`config.mk`:
```
export PLATFORM = asap7
export DESIGN_NAME = alu_serial_seq
export DESIGN_NICKNAME = d
export VERILOG_FILES = /design/src/rtl/alu_serial_seq.sv
export SDC_FILE = /design/constraint.sdc
export NUM_CORES = 1
export LEC_CHECK = 0
export BUFFER_PORTS_ARGS = -buffer_cell BUFx2_ASAP7_75t_R
export CAP_MARGIN = 25
export CORE_ASPECT_RATIO = 0.6
export CORE_MARGIN = 2.5
export CORE_UTILIZATION = 48
export CORNER = BC
export DETAILED_ROUTE_END_ITERATION = 8
export PLACE_DENSITY_LB_ADDON = 0.15
export SLEW_MARGIN = 30
export SYNTH_ARGS = -nofsm -noshare
export SYNTH_HDL_FRONTEND = slang
export SYNTH_SLANG_ARGS = --single-unit
```
`constraint.sdc`:
```
# times in ps, capacitances in fF
create_clock -name clk -period 325 [get_ports clk]
set_input_delay 32.5 -clock clk [delete_from_list [all_inputs] [get_ports clk]]
set_output_delay 32.5 -clock clk [all_outputs]
set_load 10 [all_outputs]
```
`src/rtl/alu_serial_seq.sv`:
```
// Bit-serial ALU sequencer: streams a WIDTH-bit operand pair LSB-first through a 1-bit ALU slice.
// Optional abort of the in-flight operation is enabled by defining ALU_SERIAL_ABORT_EN.
module alu_serial_seq #(
    parameter int unsigned WIDTH = 32
) (
    input  logic             clk,
    input  logic             rst_n,
    input  logic             in_valid,
    output logic             in_ready,
    input  logic [WIDTH-1:0] in_a,
    input  logic [WIDTH-1:0] in_b,
    input  logic [2:0]       in_op,
    input  logic             abort,
    output logic             slice_a,
    output logic             slice_b,
    output logic             slice_cin,
    output logic [2:0]       slice_sel,
    input  logic             slice_out,
    input  logic             slice_cout,
    output logic             out_valid,
    input  logic             out_ready,
    output logic [WIDTH-1:0] out_result,
    output logic             out_zero,
    output logic             out_carry,
    output logic             out_ovf
);

    localparam int unsigned CW = $clog2(WIDTH);

    typedef enum logic [1:0] {
        IDLE = 2'd0,
        RUN  = 2'd1,
        DONE = 2'd2
    } state_t;

    state_t           state;
    logic [WIDTH-1:0] a_sr;
    logic [WIDTH-1:0] b_sr;
    logic [CW-1:0]    cnt;

    logic             last_bit;
    logic             is_slt;
    logic             is_arith;
    logic             ovf_msb;
    logic [WIDTH-1:0] shifted;
    logic [WIDTH-1:0] final_res;
    logic             abort_hit;

`ifdef ALU_SERIAL_ABORT_EN
    assign abort_hit = abort && (state != IDLE);
`else
    logic unused_abort;
    assign abort_hit    = 1'b0;
    assign unused_abort = abort;
`endif

    // The shift-register LSBs are zero outside RUN, so they drive the slice directly.
    assign slice_a = a_sr[0];
    assign slice_b = b_sr[0];

    always_comb begin
        last_bit  = (cnt == CW'(WIDTH - 1));
        is_slt    = (slice_sel == 3'b011);
        is_arith  = !slice_sel[2] && (slice_sel != 3'b010);
        ovf_msb   = slice_cin ^ slice_cout;
        shifted   = {slice_out, out_result[WIDTH-1:1]};
        final_res = shifted;
        if (is_slt) begin
            final_res = {{(WIDTH-1){1'b0}}, slice_out ^ ovf_msb};
        end
    end

    always_ff @(posedge clk) begin
        if (!rst_n) begin
            state      <= IDLE;
            in_ready   <= 1'b1;
            a_sr       <= '0;
            b_sr       <= '0;
            cnt        <= '0;
            slice_cin  <= 1'b0;
            slice_sel  <= 3'b000;
            out_valid  <= 1'b0;
            out_result <= '0;
            out_zero   <= 1'b0;
            out_carry  <= 1'b0;
            out_ovf    <= 1'b0;
        end else if (abort_hit) begin
            state      <= IDLE;
            in_ready   <= 1'b1;
            a_sr       <= '0;
            b_sr       <= '0;
            cnt        <= '0;
            slice_cin  <= 1'b0;
            out_valid  <= 1'b0;
            out_result <= '0;
            out_zero   <= 1'b0;
            out_carry  <= 1'b0;
            out_ovf    <= 1'b0;
        end else begin
            case (state)
                IDLE: begin
                    if (in_valid) begin
                        a_sr      <= in_a;
                        b_sr      <= in_b;
                        slice_sel <= in_op;
                        cnt       <= '0;
                        // SUB and SLT add the inverted B with a carry-in of one.
                        slice_cin <= !in_op[2] && in_op[0];
                        in_ready  <= 1'b0;
                        state     <= RUN;
                    end
                end
                RUN: begin
                    a_sr <= a_sr >> 1;
                    b_sr <= b_sr >> 1;
                    cnt  <= cnt + CW'(1);
                    if (last_bit) begin
                        out_result <= final_res;
                        out_zero   <= (final_res == '0);
                        out_carry  <= is_arith && !is_slt && slice_cout;
                        out_ovf    <= is_arith && !is_slt && ovf_msb;
                        out_valid  <= 1'b1;
                        slice_cin  <= 1'b0;
                        state      <= DONE;
                    end else begin
                        out_result <= shifted;
                        slice_cin  <= slice_cout;
                    end
                end
                DONE: begin
                    if (out_ready) begin
                        out_valid <= 1'b0;
                        in_ready  <= 1'b1;
                        state     <= IDLE;
                    end
                end
                default: begin
                    state    <= IDLE;
                    in_ready <= 1'b1;
                end
            endcase
        end
    end

endmodule

```
`asap7_excerpts/config.mk`:
```
# From asap7/config.mk (excerpt)
# The design's config.mk overrides what is set with ?=.
export DONT_USE_CELLS          = *x1p*_ASAP7* *xp*_ASAP7*
export DONT_USE_CELLS          += SDF* ICG*
export PLACE_DENSITY ?= 0.60
export MIN_ROUTING_LAYER       ?= M2
export MIN_CLK_ROUTING_LAYER   ?= M4
export MAX_ROUTING_LAYER       ?= M7
```
`asap7_excerpts/tech.lef`:
```
# From asap7/lef/asap7_tech_1x_201209.lef (excerpt)
LAYER M2
  TYPE ROUTING ;
  DIRECTION HORIZONTAL ;
  WIDTH 0.018 ;
  PITCH 0.045 0.036 ;
END M2
LAYER M3
  TYPE ROUTING ;
  DIRECTION VERTICAL ;
  PITCH 0.036 ;
  WIDTH 0.018 ;
END M3
LAYER M4
  TYPE ROUTING ;
  DIRECTION HORIZONTAL ;
  PITCH 0.048 ;
  WIDTH 0.024 ;
END M4
LAYER M5
  TYPE ROUTING ;
  DIRECTION VERTICAL ;
  PITCH 0.048 ;
  WIDTH 0.024 ;
END M5
LAYER M6
  TYPE ROUTING ;
  DIRECTION HORIZONTAL ;
  PITCH 0.064 ;
  WIDTH 0.032 ;
END M6
LAYER M7
  TYPE ROUTING ;
  DIRECTION VERTICAL ;
  PITCH 0.064 ;
  WIDTH 0.032 ;
  TYPE ROUTING ;
  DIRECTION VERTICAL ;
END M7
# From asap7/lef/asap7sc7p5t_28_R_1x_220121a.lef (excerpt)
SITE asap7sc7p5t
  CLASS CORE ;
  SIZE 0.054 BY 0.270 ;
END asap7sc7p5t
```
`asap7_excerpts/setRC.tcl`:
```
# From asap7/setRC.tcl (excerpt)
# Resistance in kohm and capacitance in fF, per um of wire. Final timing uses extracted values instead.
set_layer_rc -layer M2 -resistance 4.62311E-02 -capacitance 1.84542E-01
set_layer_rc -layer M3 -resistance 3.63251E-02 -capacitance 1.53955E-01
set_layer_rc -layer M4 -resistance 2.03083E-02 -capacitance 1.89434E-01
set_layer_rc -layer M5 -resistance 1.93005E-02 -capacitance 1.71593E-01
set_layer_rc -layer M6 -resistance 1.18619E-02 -capacitance 1.76146E-01
set_layer_rc -layer M7 -resistance 1.25311E-02 -capacitance 1.47030E-01
set_wire_rc -signal -resistance 3.23151E-02 -capacitance 1.73323E-01
set_wire_rc -clock -resistance 5.13971E-02 -capacitance 1.44549E-01
```
`asap7_excerpts/cells.lib`:
```
/* An excerpt, not the whole library; the values are those that the flow read. Cells: for some kinds
   of gate, the type with the most instances after synthesis of run 1. It also covers part of the
   worst setup path after synthesis of run 1. Some of that path's arcs have their delay table, with
   only the index points near the path's slews and loads. Further tables are examples, with their
   first few index points only. All files have the units and conditions of the first. Everything
   else is left out. */
/* asap7/lib/NLDM/asap7sc7p5t_AO_RVT_FF_nldm_211120.lib.gz */
library (asap7sc7p5t_AO_RVT_FF_nldm_211120) {
  delay_model : table_lookup;
  capacitive_load_unit (1,ff);
  leakage_power_unit : "1pW";
  time_unit : "1ps";
  voltage_unit : "1V";
  input_threshold_pct_fall : 50;
  input_threshold_pct_rise : 50;
  nom_temperature : 0;
  nom_voltage : 0.77;
  output_threshold_pct_fall : 50;
  output_threshold_pct_rise : 50;
  slew_lower_threshold_pct_fall : 10;
  slew_lower_threshold_pct_rise : 10;
  slew_upper_threshold_pct_fall : 90;
  slew_upper_threshold_pct_rise : 90;
  operating_conditions (PVT_0P77V_0C) {
    process : 1;
    temperature : 0;
    voltage : 0.77;
  }
  cell (AO21x1_ASAP7_75t_R) {
    area : 0.08748;
    leakage_power () {
      value : 82.0151;
    }
    pin (Y) {
      direction : output;
      function : "(A1 * A2) + (B)";
    }
    pin (A1) {
      direction : input;
      capacitance : 0.620008;
      rise_capacitance : 0.620008;
      fall_capacitance : 0.611597;
    }
    pin (A2) {
      direction : input;
      capacitance : 0.634173;
      rise_capacitance : 0.634173;
      fall_capacitance : 0.634001;
    }
    pin (B) {
      direction : input;
      capacitance : 0.634463;
      rise_capacitance : 0.626818;
      fall_capacitance : 0.634463;
    }
  }
}
/* asap7/lib/NLDM/asap7sc7p5t_INVBUF_RVT_FF_nldm_220122.lib.gz */
library (asap7sc7p5t_INVBUF_RVT_FF_nldm_211120) {
  lu_table_template (delay_template_7x7_x1) {
    variable_1 : input_net_transition;
    variable_2 : total_output_net_capacitance;
  }
  cell (BUFx3_ASAP7_75t_R) {
    area : 0.08748;
    pin (Y) {
      direction : output;
      function : "A";
      timing () {
        related_pin : "A";
        timing_sense : positive_unate;
        timing_type : combinational;
        cell_rise (delay_template_7x7_x1) {
          index_1 ("5, 10");
          index_2 ("5.76, 11.52");
          values ( \
            "16.1685, 21.4832", \
            "17.6644, 22.9715" \
          );
        }
      }
    }
    pin (A) {
      direction : input;
      capacitance : 0.693513;
      rise_capacitance : 0.693366;
      fall_capacitance : 0.693513;
    }
  }
  cell (INVx1_ASAP7_75t_R) {
    area : 0.04374;
    pin (Y) {
      direction : output;
      function : "!A";
      timing () {
        related_pin : "A";
        timing_sense : negative_unate;
        timing_type : combinational;
        cell_rise (delay_template_7x7_x1) {
          index_1 ("10, 20, 40");
          index_2 ("5.76, 11.52, 23.04");
          values ( \
            "20.1878, 35.2695, 65.3812", \
            "23.6779, 38.7117, 68.7532", \
            "30.6086, 45.8807, 76.0423" \
          );
        }
      }
    }
    pin (A) {
      direction : input;
      capacitance : 0.683716;
      rise_capacitance : 0.683678;
      fall_capacitance : 0.683716;
    }
  }
}
/* asap7/lib/NLDM/asap7sc7p5t_OA_RVT_FF_nldm_211120.lib.gz */
library (asap7sc7p5t_OA_RVT_FF_nldm_211120) {
  lu_table_template (delay_template_7x7_x1) {
    variable_1 : input_net_transition;
    variable_2 : total_output_net_capacitance;
  }
  cell (OA211x2_ASAP7_75t_R) {
    area : 0.11664;
    leakage_power () {
      value : 109.87;
    }
    pin (Y) {
      direction : output;
      function : "(A1 * B * C) + (A2 * B * C)";
      timing () {
        related_pin : "A2";
        timing_sense : positive_unate;
        timing_type : combinational;
        cell_rise (delay_template_7x7_x1) {
          index_1 ("5, 10, 20, 40");
          index_2 ("1.44, 2.88, 5.76");
          values ( \
            "18.9111, 21.8162, 26.5838", \
            "20.1129, 22.9737, 27.7527", \
            "22.9453, 25.7867, 30.5321", \
            "27.1119, 30.025, 34.8583" \
          );
        }
      }
    }
    pin (A1) {
      direction : input;
      capacitance : 0.541166;
      rise_capacitance : 0.536639;
      fall_capacitance : 0.541166;
    }
    pin (A2) {
      direction : input;
      capacitance : 0.570419;
      rise_capacitance : 0.570067;
      fall_capacitance : 0.570419;
    }
    pin (B) {
      direction : input;
      capacitance : 0.437017;
      rise_capacitance : 0.437017;
      fall_capacitance : 0.430291;
    }
    pin (C) {
      direction : input;
      capacitance : 0.447261;
      rise_capacitance : 0.447261;
      fall_capacitance : 0.439142;
    }
  }
}
/* asap7/lib/NLDM/asap7sc7p5t_SIMPLE_RVT_FF_nldm_211120.lib.gz */
library (asap7sc7p5t_SIMPLE_RVT_FF_nldm_250407) {
  lu_table_template (delay_template_7x7) {
    variable_1 : input_net_transition;
    variable_2 : total_output_net_capacitance;
  }
  cell (AND4x1_ASAP7_75t_R) {
    area : 0.10206;
    pin (Y) {
      direction : output;
      function : "(A * B * C * D)";
      timing () {
        related_pin : "A";
        timing_sense : positive_unate;
        timing_type : combinational;
        cell_rise (delay_template_7x7) {
          index_1 ("40, 80");
          index_2 ("0.72, 1.44");
          values ( \
            "26.5672, 29.4923", \
            "32.1184, 34.9977" \
          );
        }
      }
    }
    pin (A) {
      direction : input;
      capacitance : 0.65759;
      rise_capacitance : 0.656388;
      fall_capacitance : 0.65759;
    }
    pin (B) {
      direction : input;
      capacitance : 0.613859;
      rise_capacitance : 0.613859;
      fall_capacitance : 0.603316;
    }
    pin (C) {
      direction : input;
      capacitance : 0.612111;
      rise_capacitance : 0.612111;
      fall_capacitance : 0.600632;
    }
    pin (D) {
      direction : input;
      capacitance : 0.630056;
      rise_capacitance : 0.630056;
      fall_capacitance : 0.617848;
    }
  }
  cell (NAND2x1_ASAP7_75t_R) {
    area : 0.08748;
    cell_leakage_power : 73.0228;
    leakage_power () {
      value : 73.0228;
    }
    pin (Y) {
      direction : output;
      function : "(!A) + (!B)";
    }
    pin (A) {
      direction : input;
      capacitance : 1.07898;
      rise_capacitance : 1.07898;
      fall_capacitance : 1.04531;
    }
    pin (B) {
      direction : input;
      capacitance : 1.08055;
      rise_capacitance : 1.07894;
      fall_capacitance : 1.08055;
    }
  }
  cell (NOR2x1_ASAP7_75t_R) {
    area : 0.08748;
    cell_leakage_power : 45.8729;
    leakage_power () {
      value : 45.8729;
    }
    pin (Y) {
      direction : output;
      function : "(!A * !B)";
    }
    pin (A) {
      direction : input;
      capacitance : 1.08944;
      rise_capacitance : 1.05275;
      fall_capacitance : 1.08944;
    }
    pin (B) {
      direction : input;
      capacitance : 1.10419;
      rise_capacitance : 1.10419;
      fall_capacitance : 1.10223;
    }
  }
}
/* asap7/lib/NLDM/asap7sc7p5t_SEQ_RVT_FF_nldm_220123.lib */
library (asap7sc7p5t_SEQ_RVT_FF_nldm_220123) {
  power_lut_template (passive_power_template_7x1) {
    variable_1 : input_transition_time;
  }
  cell (DFFHQNx1_ASAP7_75t_R) {
    area : 0.2916;
    leakage_power () {
      value : 150.698;
    }
    pin (QN) {
      direction : output;
      function : "IQN";
    }
    pin (CLK) {
      direction : input;
      capacitance : 0.52201;
      rise_capacitance : 0.517449;
      fall_capacitance : 0.52201;
      internal_power () {
        when : "(!D * !QN)";
        fall_power (passive_power_template_7x1) {
          index_1 ("5, 10, 20");
          values ( \
            "0.729938, 0.724046, 0.718802" \
          );
        }
      }
    }
    pin (D) {
      direction : input;
      capacitance : 0.62135;
      rise_capacitance : 0.62135;
      fall_capacitance : 0.619256;
    }
    ff (IQN,IQNN) {
      clocked_on : "CLK";
      next_state : "!D";
    }
  }
}
```
Cells and area after synthesis of run 1, for the excerpt's cell types
cells by type
  cell                           count  area of all instances (µm²)
  DFFHQNx1                       112    32.659
  AO21x1                         71     6.211
  OA211x2                        69     8.048
  NAND2x1                        67     5.861
  NOR2x1                         64     5.599
  INVx1                          53     2.318
  BUFx3                          14     1.225
  AND4x1                         12     1.225
  types not in the excerpt (17)  143    14.755
  total                          605    77.901

Worst setup path after synthesis of run 1, arc by arc
No wires, ideal clock.

start of the path
  path type = register to register
  launch clock arrival = 0.0 ps

arc by arc
  cell      pins       edges         input transition (ps)  fanout  load (fF)  cell delay (ps)
  DFFHQNx1  CLK -> QN  rise -> fall  0.0                    4       2.65       39.1
  INVx1     A -> Y     fall -> rise  23.6                   3       11.28      39.4
  AND4x1    A -> Y     rise -> rise  69.2                   1       0.63       30.3
  AO21x1    A2 -> Y    rise -> rise  11.0                   1       0.69       13.9
  BUFx3     A -> Y     rise -> rise  7.8                    5       6.21       17.4
  BUFx6f    A -> Y     rise -> rise  15.5                   10      10.50      18.3
  OA211x2   A2 -> Y    rise -> rise  14.0                   1       0.62       19.6

end of the path
  data arrival time = 178.0 ps
  required time = 309.7 ps
  slack = 131.7 ps

==> impl_metrics.toml, run 1 <==
[outcome]
outcome = "completed"

[clock_network]
cts_setup_buffers = 0
cts_tree = "done"
clkTransAtPathRegs_ps = 24
insertion_delay_ps = 51
cts_buffers = 9
cts.path.max_buffers = 2
cts_resized = 0
clock-root-buffer = "BUFx4"
cts_sinks = 112
h-tree-depth = 3
hold_buffers = 1

[routing]
drtIter0Drc = 201
wl_per_cell_um = 2.14
vias_per_cell = 7.14
first_pass_iters = 5
num_vias = 5456
routed_wl_mm = 1.63
drc_errors = 0
ant_nets = 0

[synthesis]
async_flop_share = 0
synth_most_common_cell = "DFFHQNx1"
yosys_warnings = 1
synthCells = 605
ys_seq_area_frac = 0.419
synth_commonest_cells = "DFFHQNx1, AO21x1, OA211x2"
synth_top_cell_area_share = 0.419
yosys-top-cells-area = "DFFHQNx1, OA211x2, AO21x1"
netlist_area_um2 = 77.9
synth_cell_types = 25
syn_avg_cell_area_um2 = 0.129
yosys_register_bits = 112
syn_nets = 679
ys.flop_type = "DFFHQNx1"
yosysTopAreaCell = "DFFHQNx1"

[cells_and_area]
diodes = 0
drive_gt1_frac = 0.378
area_delta_synth_final_pct = 12.5
layout.nets = 765
final_util = 0.567

[sta]
fmax_mhz = 3860
fin_crit_sh = 0.797
worst_slew_pin_slew_ps = 188
drv_slew = 0
tns_ps = 0
finalHoldViolations = 0
rsz0062_at_grt = "no"
slew_headroom = 0.412
setup_viol = 0
fin_hold_ws_ps = 8.80
period_needed_ps = 259
skew_ps = 3.96

[floorplan]
coreArea_um2 = 155
dieArea_um2 = 319
die_y_um = 14.9
start_util = 0.504
die_w_um = 21.4
io_pins = 117
rows = 35

[critical_path]
crit_type = "flop to flop"
cp_num_buf_inv = 2
path_cells = "INVx3, NAND2x2, BUFx6f, NOR2x1, AO21x1, OA211x2"
cp_slowest_stage_delay_ps = 69
end_kind = "flop"
cpMaxStageDelayCell = "DFFHQNx1"
arrival_ps = 309
crit_family = "flip-flops"
worstPathRequired_ps = 375
cp-start-kind = "flop"
path_max_fanout = 81

[power]
power.leakage_uw = 0.0531
power_density_mw_per_mm2 = 13100
peakVddDrop_v = 0.00534

[placed_design]
place.gp.congestion = 0.521
numPortBuffers = 115
post-dp-hpwl_mm = 1.16

[grt]
overflow = 0
grt_first_pass_wirelength_mm = 2.55
grt_pass1_vias = 4953
grt_max_degree = 82
track_usage = 0.0606

[flow_run]
cap_viol_max_count = 0

[hold_path]
min_path_type = "primary input to flop"
## flip-flops by register name (all words and copies together), names as in the netlist
| signal | count |
|---|---|
| in_ready | 1 |
| state | 2 |
| cnt | 5 |
| out_zero | 1 |
| out_carry | 1 |
| out_ovf | 1 |
| slice_sel | 3 |
| a_sr | 32 |
| out_result | 32 |
| b_sr | 32 |
| slice_cin | 1 |
| out_valid | 1 |
## power breakdown
group	switching, µW	leakage, µW	internal [µW]
logic	99.3	0.0328	95.4
registers	25.8	0.0181	552
clock network	175	0.00224	200
total	300	0.0531	847
## cells by family (layout without fill, tap and decap cells)
logic type,Yosys count,after routing,synth area share
AO/OA/AOI/OAI,187,187,0.264
XOR/XNOR,2,2,0.00412
flip-flops,112,112,0.419
AND/OR/NAND/NOR,200,200,0.229
buffers and inverters,104,193,0.0844
## through the flow
step / setup slack, ps / std cells / power [µW] / cell area (µm²)
6_report: 66.0 / 764 / 1150 / 87.7
5_1_grt: 58.8 / 764 / 1180 / 87.7
4_1_cts: 84.8 / 762 / 1150 / 87.5
3_5_place_dp: 82.1 / 747 / 790 / 85.0
3_3_place_gp: 86.4 / 747 / 787 / 85.0
2_1_floorplan: 132 / 605 / 762 / 77.9
## layout by cell type (no fill, tap or decap), drive strengths merged
| cell | n |
|---|---|
| BUF | 138 |
| OAI22 | 31 |
| OR3 | 7 |
| DFFHQN | 112 |
| OAI21 | 3 |
| AO32 | 3 |
| AO21 | 71 |
| INV | 55 |
| NAND2 | 67 |
| AND5 | 2 |
| OR2 | 1 |
| AND3 | 9 |
| AND4 | 12 |
| OA211 | 69 |
| AND2 | 37 |
| AO22 | 1 |
| NOR2 | 65 |
| XNOR2 | 2 |
| OA21 | 9 |
## tightest hold or removal path, cell delays in order
cell	delay, ps
BUFx2	13
AND4x1	12
OA21x2	15
## path summary, 6_finish.rpt
| kind | depth (start not counted) | to | slack, ps | startpoint |
|---|---|---|---|---|
| max | 6 | a_sr[15] | 66 | state[0] |
| min reg2reg | 2 | out_valid | 49 | out_valid |
| max reg2reg | 6 | a_sr[15] | 66 | state[0] |
| min | 3 | out_carry | 9 | slice_cout |
## routing by layer
layer  wire (µm)  vias up  global-route usage
M6             0        0                   0
M4           190       87              0.0354
M3           649      291              0.0951
M5           103        2              0.0264
M7             0        -                   0
M1             -     2224                   -
M2           689     2852               0.144
## area by class of cell
| cell class | instances | area (µm²) |
|---|---|---|
| fill | 818 | 67.0 |
| multi-input combinational | 389 | 38.7 |
| sequential | 112 | 32.7 |
| timing repair buffer | 125 | 9.39 |
| inverter | 54 | 2.39 |
| clock buffer | 13 | 2.35 |
| tap | 70 | 2.04 |
| clock inverter | 1 | 0.117 |
(Power assumes the default switching activity.)
==> run 2, diff against run 1 <==
==> constraint.sdc (replaced) <==
# times in ps, capacitances in fF
create_clock -name clk -period 270 [get_ports clk]
set_input_delay 27 -clock clk [delete_from_list [all_inputs] [get_ports clk]]
set_output_delay 27 -clock clk [all_outputs]
set_load 10 [all_outputs]
==> impl_metrics.toml, run 2 (synthesized netlist as in run 1, its figures left out) <==
[grt]
grt_max_degree = 79
track_usage = 0.0613
overflow = 0
grt_pass1_vias = 4959
grt_first_pass_wirelength_mm = 2.58

[sta]
drv_slew = 0
finalHoldViolations = 0
skew_ps = 5.31
rsz0062_at_grt = "no"
fin_crit_sh = 0.855
tns_ps = 0
fmax_mhz = 4330
setup_viol = 0
slew_headroom = 0.601
period_needed_ps = 231
worst_slew_pin_slew_ps = 128

[cells_and_area]
final_util = 0.569
diodes = 0
reg_top3 = "a_sr x32, b_sr x32, out_result x32"
regArea_um2 = 32.7
drive_gt1_frac = 0.383
layout.nets = 769
final_cell_mix = "BUFx2, DFFHQNx1, AO21x1"
final_cell_area_um2 = 88.0
fin_cells = 770
multi_input_area_um2 = 38.7
fill_cells = 869
layout_commonest_cell = "BUFx2"
area_delta_synth_final_pct = 13.0

[floorplan]
die_w_um = 21.4
start_util = 0.504
die_y_um = 14.9
dieArea_um2 = 319
io_pins = 117
rows = 35
coreArea_um2 = 155

[critical_path]
cp.depth = 5
path_cells = "NAND2x2, BUFx24, NOR2x1, AO21x1, OA211x2"
crit_path_end = "a_sr[6]"
cp-startpoint = "state[1]"
reg2reg_depth = 5
r2r_slack_ps = 39
crit_type = "flop to flop"
path_max_fanout = 78
r2r_end = "a_sr[6]"
arrival_ps = 282
end_kind = "flop"
crit_family = "flip-flops"
cp_slowest_stage_delay_ps = 69
cp_num_buf_inv = 1
worstPathRequired_ps = 321
cpMaxStageDelayCell = "DFFHQNx1"
cp-start-kind = "flop"
r2r-start = "state[1]"

[routing]
drtIter0Drc = 223
first_pass_iters = 3
drc_errors = 0
m2_length_um = 688
vias_per_cell = 6.98
num_vias = 5371
wl_per_cell_um = 2.15
routed_wl_mm = 1.66
wl_m3_um = 662
ant_nets = 0
wl_m4_um = 205

[clock_network]
cts.path.max_buffers = 2
h-tree-depth = 3
insertion_delay_ps = 52
cts_resized = 0
cts_buffers = 9
clock-root-buffer = "BUFx4"
cts_sinks = 112
cts_tree = "done"
clkTransAtPathRegs_ps = 27

[hold_path]
min_path_type = "primary input to flop"

[placed_design]
place.gp.congestion = 0.528
place_area_um2 = 85.9
dp.cells = 751
post-dp-hpwl_mm = 1.20
numPortBuffers = 115

[flow_run]
cap_viol_max_count = 0

[power]
peakVddDrop_v = 0.00520
power.leakage_uw = 0.0532
power_density_mw_per_mm2 = 14400

[outcome]
outcome = "completed"
[run 2: metal layers]
metal	global-route usage	part of all wire	vias up
M1	-	-	2234
M2	0.142	0.41	2784
M3	0.0985	0.40	265
M4	0.0377	0.12	88
M5	0.0255	0.062	0
M6	0	0	0
M7	0	0	-
[run 2: final cells by class]
class | count | area share
clock buffer | 12 | 0.0139
tap | 70 | 0.0232
inverter | 54 | 0.0272
multi-input combinational | 389 | 0.440
sequential | 112 | 0.371
clock inverter | 4 | 0.00745
timing repair buffer | 129 | 0.117
[run 2: worst min path at each step]
stage,start,to,slack (ps),cells after the start
detailed placement,out_valid,out_valid,50,2
floorplan,in_op[0],slice_sel[0],38,1
finish,slice_cout,out_carry,3,3
global route,in_a[31],a_sr[31],0.9,3
global placement,out_valid,out_valid,48,2
CTS,in_a[31],a_sr[31],2,3
[run 2: timing repair]
| item | in CTS | in global routing |
|---|---|---|
| setup buffers | 0 | 0 |
| hold buffers | 3 | 0 |
| endpoints found under the hold margin | 3 | 0 |
[run 2: report_power, final]
group | switching, µW | internal, µW
sequential | 29.8 | 664
combinational | 122 | 117
clock | 221 | 117
[run 2: per-stage QoR]
step | power, µW | hold WS, ps | worst slack (ps)
after floorplan | 917 | 38.1 | 76.7
after global placement | 952 | 48.0 | 59.2
after detailed placement | 955 | 49.6 | 53.1
after CTS | 1280 | 2.06 | 57.4
after global routing | 1310 | 0.871 | 15.4
final | 1270 | 2.71 | 39.1
[run 2: worst min-delay path, stage by stage]
cell    delay, ps
BUFx2          13
AND4x1         13
OA21x2         15
==> run 3, diff against run 2 <==
--- a/config.mk
+++ b/config.mk
@@ -7,9 +7,11 @@
 export LEC_CHECK = 0
 export BUFFER_PORTS_ARGS = -buffer_cell BUFx2_ASAP7_75t_R
 export CAP_MARGIN = 25
-export CORE_ASPECT_RATIO = 0.6
+export CELL_PAD_IN_SITES_DETAIL_PLACEMENT = 1
+export CELL_PAD_IN_SITES_GLOBAL_PLACEMENT = 2
+export CORE_ASPECT_RATIO = 1.25
 export CORE_MARGIN = 2.5
-export CORE_UTILIZATION = 48
+export CORE_UTILIZATION = 36
 export CORNER = BC
 export DETAILED_ROUTE_END_ITERATION = 8
 export PLACE_DENSITY_LB_ADDON = 0.15
==> impl_metrics.toml, run 3 (synthesized netlist as in run 1, its figures left out) <==
[outcome]
outcome = "completed"

[placed_design]
place.gp.congestion = 0.508
numPortBuffers = 115
post-dp-hpwl_mm = 1.27

[sta]
fmax_mhz = 4500
skew_ps = 4.66
period_needed_ps = 222
fin_crit_sh = 0.823
worst_slew_pin_slew_ps = 117
slew_headroom = 0.636
rsz0062_at_grt = "no"
finalHoldViolations = 0
tns_ps = 0
drv_slew = 0
setup_viol = 0

[cells_and_area]
multi_input_area_um2 = 38.7
fill_cells = 1343
regArea_um2 = 32.7
reg_top3 = "a_sr x32, b_sr x32, out_result x32"
layout_commonest_cell = "BUFx2"
area_delta_synth_final_pct = 14.5
final_cell_mix = "BUFx2, DFFHQNx1, AO21x1"
diodes = 0
drive_gt1_frac = 0.385
layout.nets = 771

[clock_network]
cts_tree = "done"
clock-root-buffer = "BUFx4"
cts_buffers = 9
clkTransAtPathRegs_ps = 25
h-tree-depth = 3
cts_sinks = 112
cts.path.max_buffers = 2
insertion_delay_ps = 52
hold_buffers = 4
cts_resized = 0
cts_setup_buffers = 0

[critical_path]
cpMaxStageDelayCell = "DFFHQNx1"
end_kind = "flop"
r2r_end = "b_sr[13]"
arrival_ps = 267
r2r-start = "state[1]"
worstPathRequired_ps = 314
cp-start-kind = "flop"
crit_type = "flop to flop"
path_cells = "OAI21x1, BUFx6f, NAND2x1, OA211x2"
cp_slowest_stage_delay_ps = 70
path_max_fanout = 53
crit_family = "flip-flops"
reg2reg_depth = 4
r2r_slack_ps = 48
cp_num_buf_inv = 1

[floorplan]
die_w_um = 18.2
io_pins = 117
start_util = 0.368
coreArea_um2 = 212
dieArea_um2 = 389
die_y_um = 21.4
rows = 60

[grt]
grt_pass1_vias = 5350
grt_first_pass_wirelength_mm = 2.73
track_usage = 0.0543
grt_max_degree = 54
overflow = 0

[hold_path]
hold_depth = 3
min_path_type = "primary input to flop"
hold_end = "b_sr[31]"
hp-start = "in_b[31]"

[routing]
vias_per_cell = 6.61
wl_m3_um = 733
drtIter0Drc = 154
num_vias = 5432
wl_per_cell_um = 2.14
drc_errors = 0
wl_m4_um = 210
first_pass_iters = 4
m2_length_um = 698
routed_wl_mm = 1.76
ant_nets = 0

[power]
power_density_mw_per_mm2 = 14100
p_comb_frac = 0.188
p_clk_frac = 0.261
power.leakage_uw = 0.0528
finalPower_uw = 1260
swShare = 0.298
p_seq_frac = 0.551
p_int_uw = 884
peakVddDrop_v = 0.00307
power.switching_uw = 375

[flow_run]
cap_viol_max_count = 0
==> run 3: worst max path at each step <==
stage | startpoint | end | slack (ps) | depth (start not counted)
after floorplan | slice_sel[1] | out_result[0] | 77 | 6
after global placement | state[1] | b_sr[15] | 57 | 4
after detailed placement | state[1] | b_sr[15] | 56 | 4
after CTS | state[1] | b_sr[0] | 58 | 4
after global routing | state[1] | b_sr[6] | 36 | 4
final | state[1] | b_sr[13] | 48 | 4
==> run 3: cell type report <==
cell class / instances / area share
sequential: 112 / 0.366
clock buffer: 11 / 0.0119
clock inverter: 5 / 0.00784
timing repair buffer: 131 / 0.114
tap: 120 / 0.0392
inverter: 54 / 0.0268
multi-input combinational: 389 / 0.434
==> run 3: power groups by stage <==
stage	Combinational, µW	Sequential, µW	Clock [µW]
CTS	239	695	337
floorplan	201	716	0
global placement	234	718	0
global route	249	697	353
finish	236	694	329
detailed placement	236	718	0
==> run 3: stage by stage <==
stage | setup slack, ps | util | hold slack [ps] | cells | instance area, µm²
6_report | 47.8 | 0.421 | 1.92 | 822 | 89.2
5_1_grt | 35.7 | 0.421 | 0.249 | 822 | 89.2
4_1_cts | 58.0 | 0.421 | 0.238 | 822 | 89.2
3_5_place_dp | 56.0 | 0.412 | 49.4 | 802 | 87.2
3_3_place_gp | 57.3 | 0.412 | 48.4 | 802 | 87.2
2_1_floorplan | 76.7 | - | 38.1 | 605 | 77.9
==> run 3: tightest hold or removal path: stages <==
cell and delay (ps):
BUFx2 11, AO32x1 16, AND2x2 13
==> run 3: routing by layer <==
metal,share of wire,global-route usage,vias to the layer above
M7,0,0,-
M6,0,0,0
M5,0.065,0.0265,4
M4,0.12,0.0365,66
M3,0.42,0.0938,229
M2,0.40,0.113,2895
M1,-,-,2238
